<file path="config.mk">
export PLATFORM = asap7
export DESIGN_NAME = fetch_queue
export DESIGN_NICKNAME = d
export VERILOG_FILES = /design/src/rtl/fetch_pkg.sv /design/src/rtl/fetch_fifo.sv /design/src/rtl/fetch_queue.sv
export SDC_FILE = /design/constraint.sdc
export NUM_CORES = 1
export LEC_CHECK = 0
export BUFFER_PORTS_ARGS = -buffer_cell BUFx2_ASAP7_75t_R
export CAP_MARGIN = 10
export CORE_MARGIN = 1.5
export CORE_UTILIZATION = 50
export CORNER = BC
export DETAILED_ROUTE_END_ITERATION = 12
export PLACE_DENSITY = 0.82
export SLEW_MARGIN = 20
export SYNTH_ARGS = -nofsm -noshare
export SYNTH_HDL_FRONTEND = slang
export SYNTH_SLANG_ARGS = --single-unit
</file>
<file path="constraint.sdc">
# times in ps, capacitances in fF
create_clock -name clock -period 265 [get_ports clock]
set_input_delay 26.5 -clock clock [delete_from_list [all_inputs] [get_ports clock]]
set_output_delay 26.5 -clock clock [all_outputs]
set_load 0.5 [all_outputs]
</file>
<file path="src/rtl/fetch_pkg.sv">
// Types and defaults shared by the instruction fetch front end.
package fetch_pkg;

  localparam logic [31:0] RESET_PC_DEFAULT = 32'h0000_3000;

  typedef struct packed {
    logic [31:0] pc;
    logic [31:0] inst;
  } fetch_entry_t;

  typedef enum logic [1:0] {
    IDLE = 2'd0,
    WAIT = 2'd1,
    DROP = 2'd2
  } fetch_state_t;

endpackage

</file>
<file path="src/rtl/fetch_fifo.sv">
// Small FIFO of fetched {pc, inst} entries; flush wins over push and pop.
module fetch_fifo
  import fetch_pkg::*;
#(
  parameter int DEPTH = 4
) (
  input  logic                       clock,
  input  logic                       reset,
  input  logic                       push_i,
  input  fetch_entry_t               push_entry_i,
  input  logic                       pop_i,
  input  logic                       flush_i,
  output logic [$clog2(DEPTH):0]     count_o,
  output fetch_entry_t               head_o
);

  localparam int AW = $clog2(DEPTH);
  localparam int CW = AW + 1;

  fetch_entry_t    mem_q [DEPTH];
  logic [AW-1:0]   rd_ptr_q, wr_ptr_q;
  logic [CW-1:0]   count_q;

  always_ff @(posedge clock) begin
    if (reset || flush_i) begin
      rd_ptr_q <= '0;
      wr_ptr_q <= '0;
      count_q  <= '0;
    end else begin
      if (push_i) wr_ptr_q <= wr_ptr_q + AW'(1);
      if (pop_i)  rd_ptr_q <= rd_ptr_q + AW'(1);
      count_q <= count_q + CW'(push_i) - CW'(pop_i);
    end
  end

  always_ff @(posedge clock) begin
    if (push_i && !flush_i) mem_q[wr_ptr_q] <= push_entry_i;
  end

  // Empty FIFO presents zeros so the head reads 0 out of reset.
  assign head_o  = (count_q != '0) ? mem_q[rd_ptr_q] : '0;
  assign count_o = count_q;

endmodule

</file>
<file path="src/rtl/fetch_queue.sv">
// Fetch front end: owns the fetch PC, issues word reads and buffers results.
module fetch_queue
  import fetch_pkg::*;
#(
  parameter int          DEPTH    = 4,
  parameter logic [31:0] RESET_PC = RESET_PC_DEFAULT
) (
  input  logic        clock,
  input  logic        reset,
  output logic        mem_req,
  output logic [31:0] mem_addr,
  input  logic        mem_ack,
  input  logic [31:0] mem_rdata,
  output logic        inst_valid,
  output logic [31:0] inst,
  output logic [31:0] inst_pc,
  input  logic        dec_ready,
  input  logic        redir_valid,
  input  logic [31:0] redir_pc
);

  localparam int CW = $clog2(DEPTH) + 1;

  fetch_state_t  state_q, state_d;
  logic [31:0]   fetch_pc_q, fetch_pc_d;
  logic [31:0]   addr_q, addr_d;
  logic [CW-1:0] count;
  logic [CW-1:0] occ_after;
  fetch_entry_t  head;
  fetch_entry_t  push_entry;
  logic          xfer, deq, push, slot_free;
  logic          redir_lsb_unused;

  assign xfer       = mem_req && mem_ack;
  assign deq        = inst_valid && dec_ready;
  assign push       = (state_q == WAIT) && xfer && !redir_valid;
  assign occ_after  = count + CW'(push) - CW'(deq);
  assign slot_free  = occ_after < CW'(DEPTH);
  assign push_entry = '{pc: fetch_pc_q, inst: mem_rdata};
  assign redir_lsb_unused = ^redir_pc[1:0];

  always_comb begin
    state_d    = state_q;
    fetch_pc_d = fetch_pc_q;
    if (redir_valid) begin
      fetch_pc_d = {redir_pc[31:2], 2'b00};
      unique case (state_q)
        IDLE:    state_d = WAIT;
        WAIT:    state_d = xfer ? WAIT : DROP;
        DROP:    state_d = xfer ? WAIT : DROP;
        default: state_d = IDLE;
      endcase
    end else begin
      unique case (state_q)
        IDLE: if (slot_free) state_d = WAIT;
        WAIT: if (xfer) begin
          fetch_pc_d = fetch_pc_q + 32'd4;
          state_d    = slot_free ? WAIT : IDLE;
        end
        DROP: if (xfer) state_d = WAIT;
        default: state_d = IDLE;
      endcase
    end
    // An outstanding request keeps its address until acked, even across redirects.
    addr_d = (!mem_req || mem_ack) ? fetch_pc_d : addr_q;
  end

  always_ff @(posedge clock) begin
    if (reset) begin
      state_q    <= IDLE;
      fetch_pc_q <= RESET_PC;
      addr_q     <= RESET_PC;
    end else begin
      state_q    <= state_d;
      fetch_pc_q <= fetch_pc_d;
      addr_q     <= addr_d;
    end
  end

  fetch_fifo #(.DEPTH(DEPTH)) u_fifo (
    .clock       (clock),
    .reset       (reset),
    .push_i      (push),
    .push_entry_i(push_entry),
    .pop_i       (deq),
    .flush_i     (redir_valid),
    .count_o     (count),
    .head_o      (head)
  );

  assign mem_req    = (state_q != IDLE);
  assign mem_addr   = addr_q;
  assign inst_valid = (count != '0);
  assign inst       = head.inst;
  assign inst_pc    = head.pc;

endmodule

</file>
==> results of run 1 <==
-- final cells by class --
class / count / area (sq um) / share of cell area, %
clock buffers: 29 / 7.130 / 2.648
clock inverters: 2 / 0.4520 / 0.1679
inverters: 190 / 8.311 / 3.086
multi-input cells: 1155 / 114.5 / 42.51
flip-flops and latches: 331 / 96.58 / 35.87
well taps: 158 / 4.607 / 1.711
repair buffers: 454 / 37.72 / 14.01
-- routing by layer --
layer,vias up,wire (um),GRT usage [%]
M7,-,0,0
M6,0,0,0
M5,0,89,1.225
M4,99,504,2.170
M3,950,2466,20.58
M2,9163,1866,22.31
M1,6702,-,-
-- synth_stat cells, drive strengths merged --
cell / number / area (sq um)
AND3: 18 / 1.575
OR4: 23 / 2.347
DFFHQN: 331 / 96.52
OA211: 136 / 15.86
AOI21: 65 / 7.582
INV: 190 / 8.311
XNOR2: 14 / 2.245
OR5: 16 / 1.866
OR3: 39 / 3.412
XOR2: 1 / 0.1604
OA21: 178 / 18.17
AOI211: 4 / 0.6998
NOR3: 6 / 0.9623
AND4: 1 / 0.1021
OAI21: 6 / 0.6998
AND2: 124 / 10.85
NOR2: 99 / 8.661
OR2: 15 / 1.312
AOI221: 6 / 1.225
OA31: 2 / 0.4374
AND5: 8 / 0.9331
NAND3: 1 / 0.1604
AO221: 4 / 0.5832
AO31: 1 / 0.2333
BUF: 161 / 12.55
AOI22: 1 / 0.1458
AO21: 153 / 13.38
NAND2: 233 / 20.38
AO222: 1 / 0.1750
-- sequential cells by signal, indices dropped and copies added, names as in the netlist, named ones only --
name	flops
u_fifo.rd_ptr_q	2
u_fifo.count_o	3
u_fifo.wr_ptr_q	2
fetch_pc_q	32
u_fifo.mem_q	256
mem_addr	32
state_q	2
-- placed cells by master, fill, tap and decap left out, types with 65 or more instances in the layout --
cell                  count
DFFHQNx1_ASAP7_75t_R    328
INVx1_ASAP7_75t_R       190
AOI21x1_ASAP7_75t_R      65
BUFx2_ASAP7_75t_R       370
OA211x2_ASAP7_75t_R     136
NOR2x1_ASAP7_75t_R       99
AO21x1_ASAP7_75t_R      153
NAND2x1_ASAP7_75t_R     231
AND2x2_ASAP7_75t_R      124
OA21x2_ASAP7_75t_R      178
-- cell families (layout without fill, tap and decap cells) --
| group | after synthesis | count (layout) | share of synthesized area (%) |
|---|---|---|---|
| XOR/XNOR | 15 | 15 | 1.039 |
| buffers and inverters | 351 | 675 | 9.011 |
| AO/OA/AOI/OAI | 557 | 557 | 25.57 |
| flip-flops | 331 | 331 | 41.69 |
| AND/OR/NAND/NOR | 583 | 583 | 22.70 |
-- what timing repair did --
item / in CTS / in global routing
setup buffers: 4 / 0
pin swaps: 0 / 7
resized for setup: 2 / 15
hold buffers: 202 / 1
gates cloned: 0 / 1
endpoints found under the setup margin: 63 / 79
endpoints found under the hold margin: 194 / 1
-- per-stage QoR --
stage	hold WS [ps]	util (%)	worst slack (ps)	setup TNS, ps
after global routing	1.650	58.74	-6.074	-197.8
after floorplan	30.07	-	39.11	0
after CTS	0.09129	58.49	4.350	0
final	3.811	58.74	2.236	0
after global placement	37.23	53.50	28.12	0
after detailed placement	37.52	53.50	20.11	0
-- power by group through the flow --
stage | Sequential, mW | Combinational (mW) | Clock (mW)
after floorplan | 2.34 | 0.558 | 0
after global placement | 2.35 | 0.648 | 0
after detailed placement | 2.35 | 0.659 | 0
after CTS | 2.29 | 0.755 | 1.42
after global routing | 2.29 | 0.795 | 1.47
final | 2.29 | 0.760 | 1.41
-- worst max-delay path: cells and delay by family, from the launching register on --
| family | cells | cell delay, ps |
|---|---|---|
| flops | 1 | 54 |
| compound gates | 2 | 43 |
| simple gates | 1 | 7 |
| buf+inv | 3 | 56 |
-- worst paths after layout --
| kind | start | end | slack, ps | depth (start not counted) |
|---|---|---|---|---|
| worst max-delay path | register | inst[17] | 2 | 6 |
| worst min-delay path | redir_pc[16] | fetch_pc_q[16] | 4 | 4 |
| worst max register to register | state_q[1] | u_fifo.mem_q[0][17] | 15 | 7 |
| worst min register to register | u_fifo.mem_q[1][42] | u_fifo.mem_q[1][42] | 38 | 1 |
==> results by group, run 1 <==
Power
  • Switching pwr: ~1.1 mW
  • Switching part of the total: between 20% and 30%
  • Portion of total power attributed to sequential cells: about half
  • Worst vdd ir: between 8000 and 9000 uV
  • Cell Pwr Density: 16,570 nW/um^2
  • Power, Total: between 4 and 5 mW
  • Leakage component of the power: around 190 nW
  • Clock share of power: 31.7%
  • Design internal power: between 3 and 4 mW
  • Combinational share of power: between 10% and 20%

STA
  • Final worst clock skew: roughly 8.2 ps
  • Final setup violation count: 0
  • Unrepaired setup endpoints after global routing: true
  • Max Clock Freq: between 3000 and 4000 MHz
  • Tcrit/Tclk final: slightly below 100%
  • Number of pins with negative max-slew slack in the final report: 0
  • Minimum clock period: roughly 260 ps
  • Total count of hold-check failures in the final report: 0
  • Relative max-transition margin: about three fifths
  • Slew @ Worst Pin: around 120 ps

Placed design
  • DP Wirelength: 3281 um
  • Post-place instance area: roughly 250 sq um
  • GP Congestion: 0.5383
  • Cell Count Post-Placement: between 2,000 and 2,500
  • Count of port buffers added during placement: 164

Critical path
  • Library cell contributing the largest single delay on the critical path: DFFHQNx3_ASAP7_75t_R
  • Max Fanout on Critical Path: 13
  • Data required time of the critical path: 239 ps
  • Kind of start point of the critical path: register
  • Critical Path, Cell by Cell: BUFx6f > BUFx6f > NAND2x1 > OA211x2 > OA21x2 > BUFx2
  • Slowest cell delay on critical path: approximately 54 ps
  • Endpoint arrival time on the critical path: roughly 240 ps
  • Startpoint-to-endpoint class of the critical path: register to output pin
  • Kind of end point of the critical path: output pin
  • Most Frequent Cell on Critical Path: BUFx6f_ASAP7_75t_R

Layout
  • Synth-to-layout area growth: 16.29%
  • Filler Cell Count: 2,090
  • Design area: 269.3 sq um
  • Antenna diodes: 0
  • Ratio of cells with drive above 1 in the final layout: 44.75%
  • Number of cells in the finished layout apart from fillers: roughly 2,300
  • Net total in the final layout: between 2,000 and 2,500

Clock tree
  • Worst-skew pair later-pin latency: 69 ps
  • Clock tree from TritonCTS: built
  • CTS H-tree lvls: 1
  • Clock input transition at the sequential cells of the worst setup and hold paths: ~17 ps
  • Total clock buffers created by CTS: 18
  • Maximum count of clock buffers along a single path: 3
  • Number of sinks on the clock net: ~330
  • Cell chosen for the clock root: BUFx8_ASAP7_75t_R

Die
  • Number of placement rows: 79
  • Area of the core region: 458.4 sq um
  • Die extent in x: about 25 um
  • Ports: around 170
  • Starting Density: roughly 50%
  • Y dimension of the die: around 25 um
  • Area of the die: 601.2 sq um

Synth
  • Total nets after synthesis: ~1,900
  • Yosys warning total: 1
  • Number of distinct standard cells referenced by the synthesized netlist: 34
  • Netlist area before placement: 231.5 sq um
  • Sequential element share of the synthesized area: 41.69%
  • Count of state elements after synthesis: around 330
  • Cell count after synthesis: between 1,500 and 2,000
  • Mean instance size in the synthesized netlist: 0.1260 sq um

Run
  • Number of maximum-capacitance constraint violations: 0

Global route
  • Largest net degree at the start of global routing: 65
  • All-Layer GR Usage: 9.580%
  • Wire length of the first global-routing pass: 7899 um
  • Global route overflow: 0
  • Vias in the first global route: ~16,000

Detailed routing
  • WL/cell: approximately 2.1 um
  • Final routed wirelength across all metal layers: around 4900 um
  • Antenna Nets Post-Route: 0
  • Routed via count: ~17,000
  • Detailed-route DRC error count: 0
  • Via density per instance: about 7.3
  • Detailed-router iteration count before antenna repair: 4
  • Iter 0 DRT Violations: between 300 and 400

Outcome
  • Run status: completed

Worst hold path
  • Worst min path class: input pin to register
Note: power is estimated with default switching activity, not from simulation.
==> inputs of run 2 (changes only) <==
--- a/config.mk
+++ b/config.mk
@@ -10,7 +10,9 @@
 export CORE_MARGIN = 1.5
 export CORE_UTILIZATION = 50
 export CORNER = BC
+export CTS_BUF_LIST = BUFx8_ASAP7_75t_R
 export DETAILED_ROUTE_END_ITERATION = 12
+export HOLD_SLACK_MARGIN = 5.0
 export PLACE_DENSITY = 0.82
 export SLEW_MARGIN = 20
 export SYNTH_ARGS = -nofsm -noshare
==> run 2 against run 1 <==
  * Hold slack better by 5.4 ps
  * Final cell count up 1.6%
  * Flip-flop and latch count unchanged
  * Critical path type is now register to register
  * Critical endpoint is now u_fifo.mem_q[0][8]
  * Largest power group unchanged
==> results by group, run 2 (synthesized netlist as in run 1, its figures left out) <==
Placed design
  • Count of port buffers added during placement: 164 (unchanged)
  • GP Congestion: 0.5383 (unchanged)
  • DP Wirelength: 3281 um (unchanged)
  • Cell Count Post-Placement: 2,080 (unchanged)

Global route
  • Largest net degree at the start of global routing: 65 (unchanged)
  • All-Layer GR Usage: 9.801% (was 9.580%)
  • Global route overflow: 0 (unchanged)
  • Wire length of the first global-routing pass: 8012 um (was 7899 um)
  • Vias in the first global route: 16,211 (was 16,005)

STA
  • Slew @ Worst Pin: 109.4 ps (was 123.8 ps)
  • Relative max-transition margin: 65.80% (was 61.32%)
  • Number of pins with negative max-slew slack in the final report: 0 (unchanged)
  • Final worst clock skew: 4.627 ps (was 8.191 ps)
  • Total count of hold-check failures in the final report: 0 (unchanged)
  • Hold slack: 9.196 ps (was 3.811 ps)
  • Unrepaired setup endpoints after global routing: true (unchanged)
  • Final-layout setup total negative slack: 0 ps (unchanged)
  • Final setup violation count: 0 (unchanged)
  • Tcrit/Tclk final: 98.65% (was 99.16%)
  • Max Clock Freq: 3825 MHz (was 3806 MHz)
  • Minimum clock period: 261.4 ps (was 262.8 ps)

Layout
  • Most frequent cells in the layout: BUFx2_ASAP7_75t_R (365), DFFHQNx1_ASAP7_75t_R (330), NAND2x1_ASAP7_75t_R (232), INVx1_ASAP7_75t_R (198), OA21x2_ASAP7_75t_R (178) (was BUFx2_ASAP7_75t_R (370), DFFHQNx1_ASAP7_75t_R (328), NAND2x1_ASAP7_75t_R (231), INVx1_ASAP7_75t_R (190), OA21x2_ASAP7_75t_R (178))
  • Ratio of cells with drive above 1 in the final layout: 45.15% (was 44.75%)
  • Most frequent standard cell in the layout excluding fill and tap cells: BUFx2_ASAP7_75t_R (unchanged)
  • Filler Cell Count: 2,094 (was 2,090)
  • Largest reg by FF count: u_fifo.mem_q (unchanged)
  • Net total in the final layout: 2,239 (was 2,219)
  • Flip-flop count of the largest register, all copies and words added: 256 (unchanged)
  • Number of cells in the finished layout apart from fillers: 2,355 (was 2,319)
  • Synth-to-layout area growth: 16.95% (was 16.29%)
  • Antenna diodes: 0 (unchanged)

Die
  • Starting Density: 50.51% (unchanged)
  • Die extent in x: 24.52 um (unchanged)
  • Ports: 167 (unchanged)
  • Number of placement rows: 79 (unchanged)
  • Y dimension of the die: 24.52 um (unchanged)
  • Area of the die: 601.2 sq um (unchanged)
  • Area of the core region: 458.4 sq um (unchanged)

Power
  • Worst vdd ir: 8306 uV (was 8966 uV)
  • Leakage component of the power: 192.5 nW (was 192.9 nW)
  • Cell Pwr Density: 17,090 nW/um^2 (was 16,570 nW/um^2)
  • Power, Total: 4.628 mW (was 4.463 mW)

Detailed routing
  • Routed via count: 17,158 (was 16,914)
  • Via density per instance: 7.286 (was 7.294)
  • Detailed-router iteration count before antenna repair: 4 (unchanged)
  • Final routed wirelength across all metal layers: 5013 um (was 4927 um)
  • WL/cell: 2.129 um (was 2.125 um)
  • Detailed-route DRC error count: 0 (unchanged)
  • Antenna Nets Post-Route: 0 (unchanged)
  • Iter 0 DRT Violations: 323 (was 347)

Critical path
  • Library cell contributing the largest single delay on the critical path: DFFHQNx1_ASAP7_75t_R (was DFFHQNx3_ASAP7_75t_R)
  • Most Frequent Cell on Critical Path: NOR2x1_ASAP7_75t_R (was BUFx6f_ASAP7_75t_R)
  • Slowest cell delay on critical path: 56 ps (was 54 ps)
  • Kind of start point of the critical path: register (unchanged)
  • Data required time of the critical path: 319 ps (was 239 ps)
  • Kind of end point of the critical path: register (was output pin)
  • Critical Path, Cell by Cell: NAND2x2 > NOR2x1 > AND3x2 > BUFx24 > NOR2x1 > AO21x1 > BUFx2 (was BUFx6f > BUFx6f > NAND2x1 > OA211x2 > OA21x2 > BUFx2)
  • Endpoint arrival time on the critical path: 316 ps (was 236 ps)
  • Max Fanout on Critical Path: 53 (was 13)
  • Startpoint-to-endpoint class of the critical path: register to register (was register to output pin)

Clock tree
  • Number of sinks on the clock net: 331 (unchanged)
  • Clock tree from TritonCTS: built (unchanged)
  • CTS H-tree lvls: 2 (was 1)
  • Worst-skew pair later-pin latency: 64 ps (was 69 ps)
  • Clock input transition at the sequential cells of the worst setup and hold paths: 12 ps (was 17 ps)
  • Total clock buffers created by CTS: 39 (was 18)
  • Cell chosen for the clock root: BUFx8_ASAP7_75t_R (unchanged)
  • Maximum count of clock buffers along a single path: 3 (unchanged)

Outcome
  • Run status: completed (unchanged)

Worst hold path
  • Worst min path class: input pin to register (unchanged)

Run
  • Number of maximum-capacitance constraint violations: 0 (unchanged)
run 2: changes by cell type in the layout (fill, tap and decap cells not counted), moves of 7 or more:
cell | before | now
BUFx8_ASAP7_75t_R | 3 | 51
BUFx16f_ASAP7_75t_R | 15 | 0
INVx1_ASAP7_75t_R | 190 | 198
BUFx4f_ASAP7_75t_R | 8 | 1
run 2: repair_timing:
item | in CTS | in global routing
pin swaps | 0 | 9
gates resized for setup | 0 | 7
endpoints found under the hold margin | 195 | 0
hold buffers | 201 | 0
setup buffers | 4 | 1
setup endpoints to repair | 63 | 33
cloned | 0 | 1
run 2: path summary, 6_finish.rpt:
path / endpoint / cells after the start / slack (ps) / start
worst max-delay path: u_fifo.mem_q[0][8] / 7 / 4 / state_q[1]
worst min-delay path: fetch_pc_q[16] / 4 / 9 / redir_pc[16]
worst max register to register: u_fifo.mem_q[0][8] / 7 / 4 / state_q[1]
worst min register to register: u_fifo.mem_q[1][57] / 1 / 38 / u_fifo.mem_q[1][57]
run 2: report_power, final:
part           switching, mW  leakage (nW)  internal, mW  total [mW]
clock network          0.690          8.25         0.884        1.57
logic                  0.293           133         0.465       0.758
registers              0.141          51.4          2.15        2.29
run 2: critical path, delay by kind of cell, from the launching register on:
family | cells | cell delay (ps)
DFF | 1 | 56
and+or+nand+nor | 4 | 105
buffers and inverters | 2 | 44
AOI/OAI and AO/OA | 1 | 14
run 2: through the flow:
stage	instance area, sq um	worst slack, ps	util (%)
final	270.8	3.576	59.07
after global routing	270.8	-0.4652	59.07
after CTS	270.3	0.5633	58.97
after detailed placement	245.3	20.11	53.50
after global placement	245.3	28.12	53.50
after floorplan	231.5	39.11	-
run 2: metal layers:
metal	global-route usage (%)	routed length [um]	up-vias
M1	-	-	6758
M2	22.63	1864	9243
M3	20.54	2468	1039
M4	2.901	580	118
M5	1.459	100	0
M6	0	0	0
M7	0	0	-
run 2: final cells by class:
type,instances,area [sq um],share of cell area (%)
well taps,158,4.607,1.701
multi-input cells,1155,114.4,42.25
inverters,190,8.311,3.069
clock inverters,17,0.9331,0.3446
repair buffers,453,37.06,13.69
flip-flops and latches,331,96.55,35.65
clock buffers,51,8.923,3.295
==> inputs of run 3 (changes only) <==
--- a/config.mk
+++ b/config.mk
@@ -8,12 +8,12 @@
 export BUFFER_PORTS_ARGS = -buffer_cell BUFx2_ASAP7_75t_R
 export CAP_MARGIN = 10
 export CORE_MARGIN = 1.5
-export CORE_UTILIZATION = 50
+export CORE_UTILIZATION = 55
 export CORNER = BC
 export CTS_BUF_LIST = BUFx8_ASAP7_75t_R
 export DETAILED_ROUTE_END_ITERATION = 12
 export HOLD_SLACK_MARGIN = 5.0
-export PLACE_DENSITY = 0.82
+export PLACE_DENSITY = 0.87
 export SLEW_MARGIN = 20
 export SYNTH_ARGS = -nofsm -noshare
 export SYNTH_HDL_FRONTEND = slang
==> run 3 against run 2 <==
  * The flow now finishes with violations (negative setup slack)
  * Flip-flop and latch count is the same
  * Final cell count down 0.64%
  * Highest routed layer unchanged
  * Global-route usage grew 0.78 points
  * Wire length up 0.30%
  * Clock skew rose by 0.51 ps
  * Count of clock-buffer cells in the layout shrank 5
  * Combinational power up 0.7%
  * Largest cell class unchanged
  * Fmax decreased by 3.5%
  * Setup slack lost 9.5 ps
  * First-iteration DRC count is 12% higher
  * Die area shrank 8.0%
  * Critical path depth is 2 lower
==> results by group, run 3 (synthesized netlist as in run 1, its figures left out) <==
Outcome
  • Run status: complete, but fails checks (was completed)
  • Violations in the final reports: negative setup slack

Placed design
  • Count of port buffers added during placement: 164 (unchanged)
  • DP Wirelength: 3186 um (was 3281 um)
  • Pre-CTS setup slack: 31.75 ps (was 20.11 ps)
  • GP Congestion: 0.5669 (was 0.5383)
  • Post-place instance area: 243.1 sq um (was 245.3 sq um)

Detailed routing
  • WL/cell: 2.149 um (was 2.129 um)
  • Detailed-router iteration count before antenna repair: 4 (unchanged)
  • Via density per instance: 7.311 (was 7.286)
  • Iter 0 DRT Violations: 361 (was 323)
  • Antenna Nets Post-Route: 0 (unchanged)
  • Detailed-route DRC error count: 0 (unchanged)
  • Final routed wirelength across all metal layers: 5028 um (was 5013 um)
  • Routed via count: 17,107 (was 17,158)

Clock tree
  • Clock input transition at the sequential cells of the worst setup and hold paths: 12 ps (about the same)
  • Maximum count of clock buffers along a single path: 3 (unchanged)
  • Worst-skew pair later-pin latency: 64 ps (about the same)
  • Clock tree from TritonCTS: built (unchanged)
  • Cell chosen for the clock root: BUFx8_ASAP7_75t_R (unchanged)
  • Total clock buffers created by CTS: 39 (unchanged)
  • CTS H-tree lvls: 2 (unchanged)
  • Number of sinks on the clock net: 331 (unchanged)

Critical path
  • Slowest cell delay on critical path: 51 ps (was 56 ps)
  • Kind of cell adding the most delay to the critical path: compound AO/OA/AOI/OAI gates (was simple AND/OR/NAND/NOR gates)
  • Max Fanout on Critical Path: 45 (was 53)
  • Data required time of the critical path: 239 ps (was 319 ps)
  • FF-to-FF setup slack: 22 ps (was 4 ps)
  • Startpoint-to-endpoint class of the critical path: register to output pin (was register to register)
  • Beginning of the worst register-to-register path: state_q[0] (was state_q[1])
  • Endpoint arrival time on the critical path: 244 ps (was 316 ps)
  • Library cell contributing the largest single delay on the critical path: DFFHQNx3_ASAP7_75t_R (was DFFHQNx1_ASAP7_75t_R)
  • Capture instance of the worst register-to-register path: u_fifo.mem_q[1][16] (was u_fifo.mem_q[0][8])
  • Kind of end point of the critical path: output pin (was register)
  • Critical Path, Cell by Cell: BUFx4f > BUFx12f > OA211x2 > OA21x2 > BUFx2 (was NAND2x2 > NOR2x1 > AND3x2 > BUFx24 > NOR2x1 > AO21x1 > BUFx2)
  • Critical path buffers and inverters: 3 (was 2)
  • Number of cells traversed by the worst register-to-register path: 8 (was 7)
  • Kind of start point of the critical path: register (unchanged)

Die
  • Starting Density: 55.87% (was 50.51%)
  • Ports: 167 (unchanged)
  • Y dimension of the die: 23.52 um (was 24.52 um)
  • Number of placement rows: 75 (was 79)
  • Area of the core region: 414.4 sq um (was 458.4 sq um)
  • Die extent in x: 23.52 um (was 24.52 um)
  • Area of the die: 553.1 sq um (was 601.2 sq um)

Worst hold path
  • Cell depth of the worst hold path: 5 (was 4)
  • Hold path start: redir_pc[23] (was redir_pc[16])
  • Hold-critical path endpoint: mem_addr[23] (was fetch_pc_q[16])
  • Worst min path class: input pin to register (unchanged)

STA
  • Max Clock Freq: 3691 MHz (was 3825 MHz)
  • Total count of hold-check failures in the final report: 0 (unchanged)
  • Tcrit/Tclk final: 102.2% (was 98.65%)
  • Number of pins with negative max-slew slack in the final report: 0 (unchanged)
  • Hold slack: 9.264 ps (was 9.196 ps)
  • Relative max-transition margin: 60.46% (was 65.80%)
  • Minimum clock period: 270.9 ps (was 261.4 ps)
  • Final setup violation count: 7 (was 0)
  • Final worst clock skew: 5.135 ps (was 4.627 ps)
  • Fin worst setup slack: -5.949 ps (was 3.576 ps)
  • Slew @ Worst Pin: 126.5 ps (was 109.4 ps)
  • Unrepaired setup endpoints after global routing: true (unchanged)
  • Final-layout setup total negative slack: -20.41 ps (was 0 ps)

Layout
  • Net total in the final layout: 2,230 (was 2,239)
  • Antenna diodes: 0 (unchanged)
  • Most frequent cells in the layout: BUFx2_ASAP7_75t_R (365), DFFHQNx1_ASAP7_75t_R (330), NAND2x1_ASAP7_75t_R (229), INVx1_ASAP7_75t_R (204), OA21x2_ASAP7_75t_R (178) (was BUFx2_ASAP7_75t_R (365), DFFHQNx1_ASAP7_75t_R (330), NAND2x1_ASAP7_75t_R (232), INVx1_ASAP7_75t_R (198), OA21x2_ASAP7_75t_R (178))
  • Flip-flop count of the largest register, all copies and words added: 256 (unchanged)
  • Ratio of cells with drive above 1 in the final layout: 44.84% (was 45.15%)
  • Synth-to-layout area growth: 16.03% (was 16.95%)
  • Largest reg by FF count: u_fifo.mem_q (unchanged)
  • Design area: 268.7 sq um (was 270.8 sq um)
  • Most frequent standard cell in the layout excluding fill and tap cells: BUFx2_ASAP7_75t_R (unchanged)

Run
  • Number of maximum-capacitance constraint violations: 0 (unchanged)

Global route
  • All-Layer GR Usage: 10.58% (was 9.801%)
  • Wire length of the first global-routing pass: 7882 um (was 8012 um)
  • Largest net degree at the start of global routing: 64 (was 65)
  • Global route overflow: 0 (unchanged)
  • Vias in the first global route: 16,041 (was 16,211)

Power
  • Worst vdd ir: 7920 uV (was 8306 uV)
  • Leakage component of the power: 188.9 nW (was 192.5 nW)
  • Cell Pwr Density: 16,970 nW/um^2 (was 17,090 nW/um^2)
run 3: final cells by class:
cell class                      count  area [sq um]
Clock inverter                     24         1.268
Tap cell                          150         4.374
Timing Repair Buffer              444         35.53
Clock buffer                       46         8.048
Sequential cell                   331         96.55
Inverter                          190         8.311
Fill cell                        1796         145.8
Multi-Input combinational cell   1155         114.6
run 3: tightest hold or removal path, cell delays in order:
cell	delay, ps
BUFx2_ASAP7_75t_R	11
BUFx2_ASAP7_75t_R	12
BUFx2_ASAP7_75t_R	13
AOI221x1_ASAP7_75t_R	13
AOI21x1_ASAP7_75t_R	9
run 3: timing repair:
action / 4_1_cts / 5_1_grt
setup buffers: 2 / 3
hold buffers: 200 / 1
pin swaps: 1 / 29
endpoints found under the hold margin: 192 / 1
endpoints found under the setup margin: 31 / 61
cloned: 0 / 1
gates resized for setup: 7 / 19
run 3: metrics by stage:
stage	utilization, %	instances	power (mW)
CTS	64.51	2335	4.553
global route	64.83	2340	4.670
finish	64.83	2340	4.558
global placement	58.66	2063	2.993
floorplan	-	1837	2.897
detailed placement	58.66	2063	3.007
run 3: worst max path at each step:
| stage | startpoint | end | slack, ps | depth (start not counted) |
|---|---|---|---|---|
| after CTS | register | inst[31] | -0.3 | 5 |
| after floorplan | fetch_pc_q[17] | mem_addr[27] | 39 | 6 |
| after detailed placement | state_q[0] | u_fifo.mem_q[2][6] | 32 | 7 |
| final | register | inst[5] | -6 | 5 |
| after global placement | fetch_pc_q[5] | mem_addr[30] | 33 | 5 |
| after global routing | register | inst[5] | -8 | 5 |
run 3: power by group:
group / internal [mW] / switching [mW]
Sequential: 2.15 / 0.142
Combinational: 0.467 / 0.296
Clock: 0.807 / 0.692
run 3: metal layers:
layer / routed length (um) / share of wire [%] / up-vias / track usage [%]
M3: 2493 / 50 / 1145 / 22.37
M4: 635 / 13 / 124 / 3.008
M1: - / - / 6742 / -
M6: 0 / 0 / 0 / 0
M2: 1769 / 35 / 9096 / 23.65
M7: 0 / 0 / - / 0
M5: 128 / 2.5 / 0 / 2.317
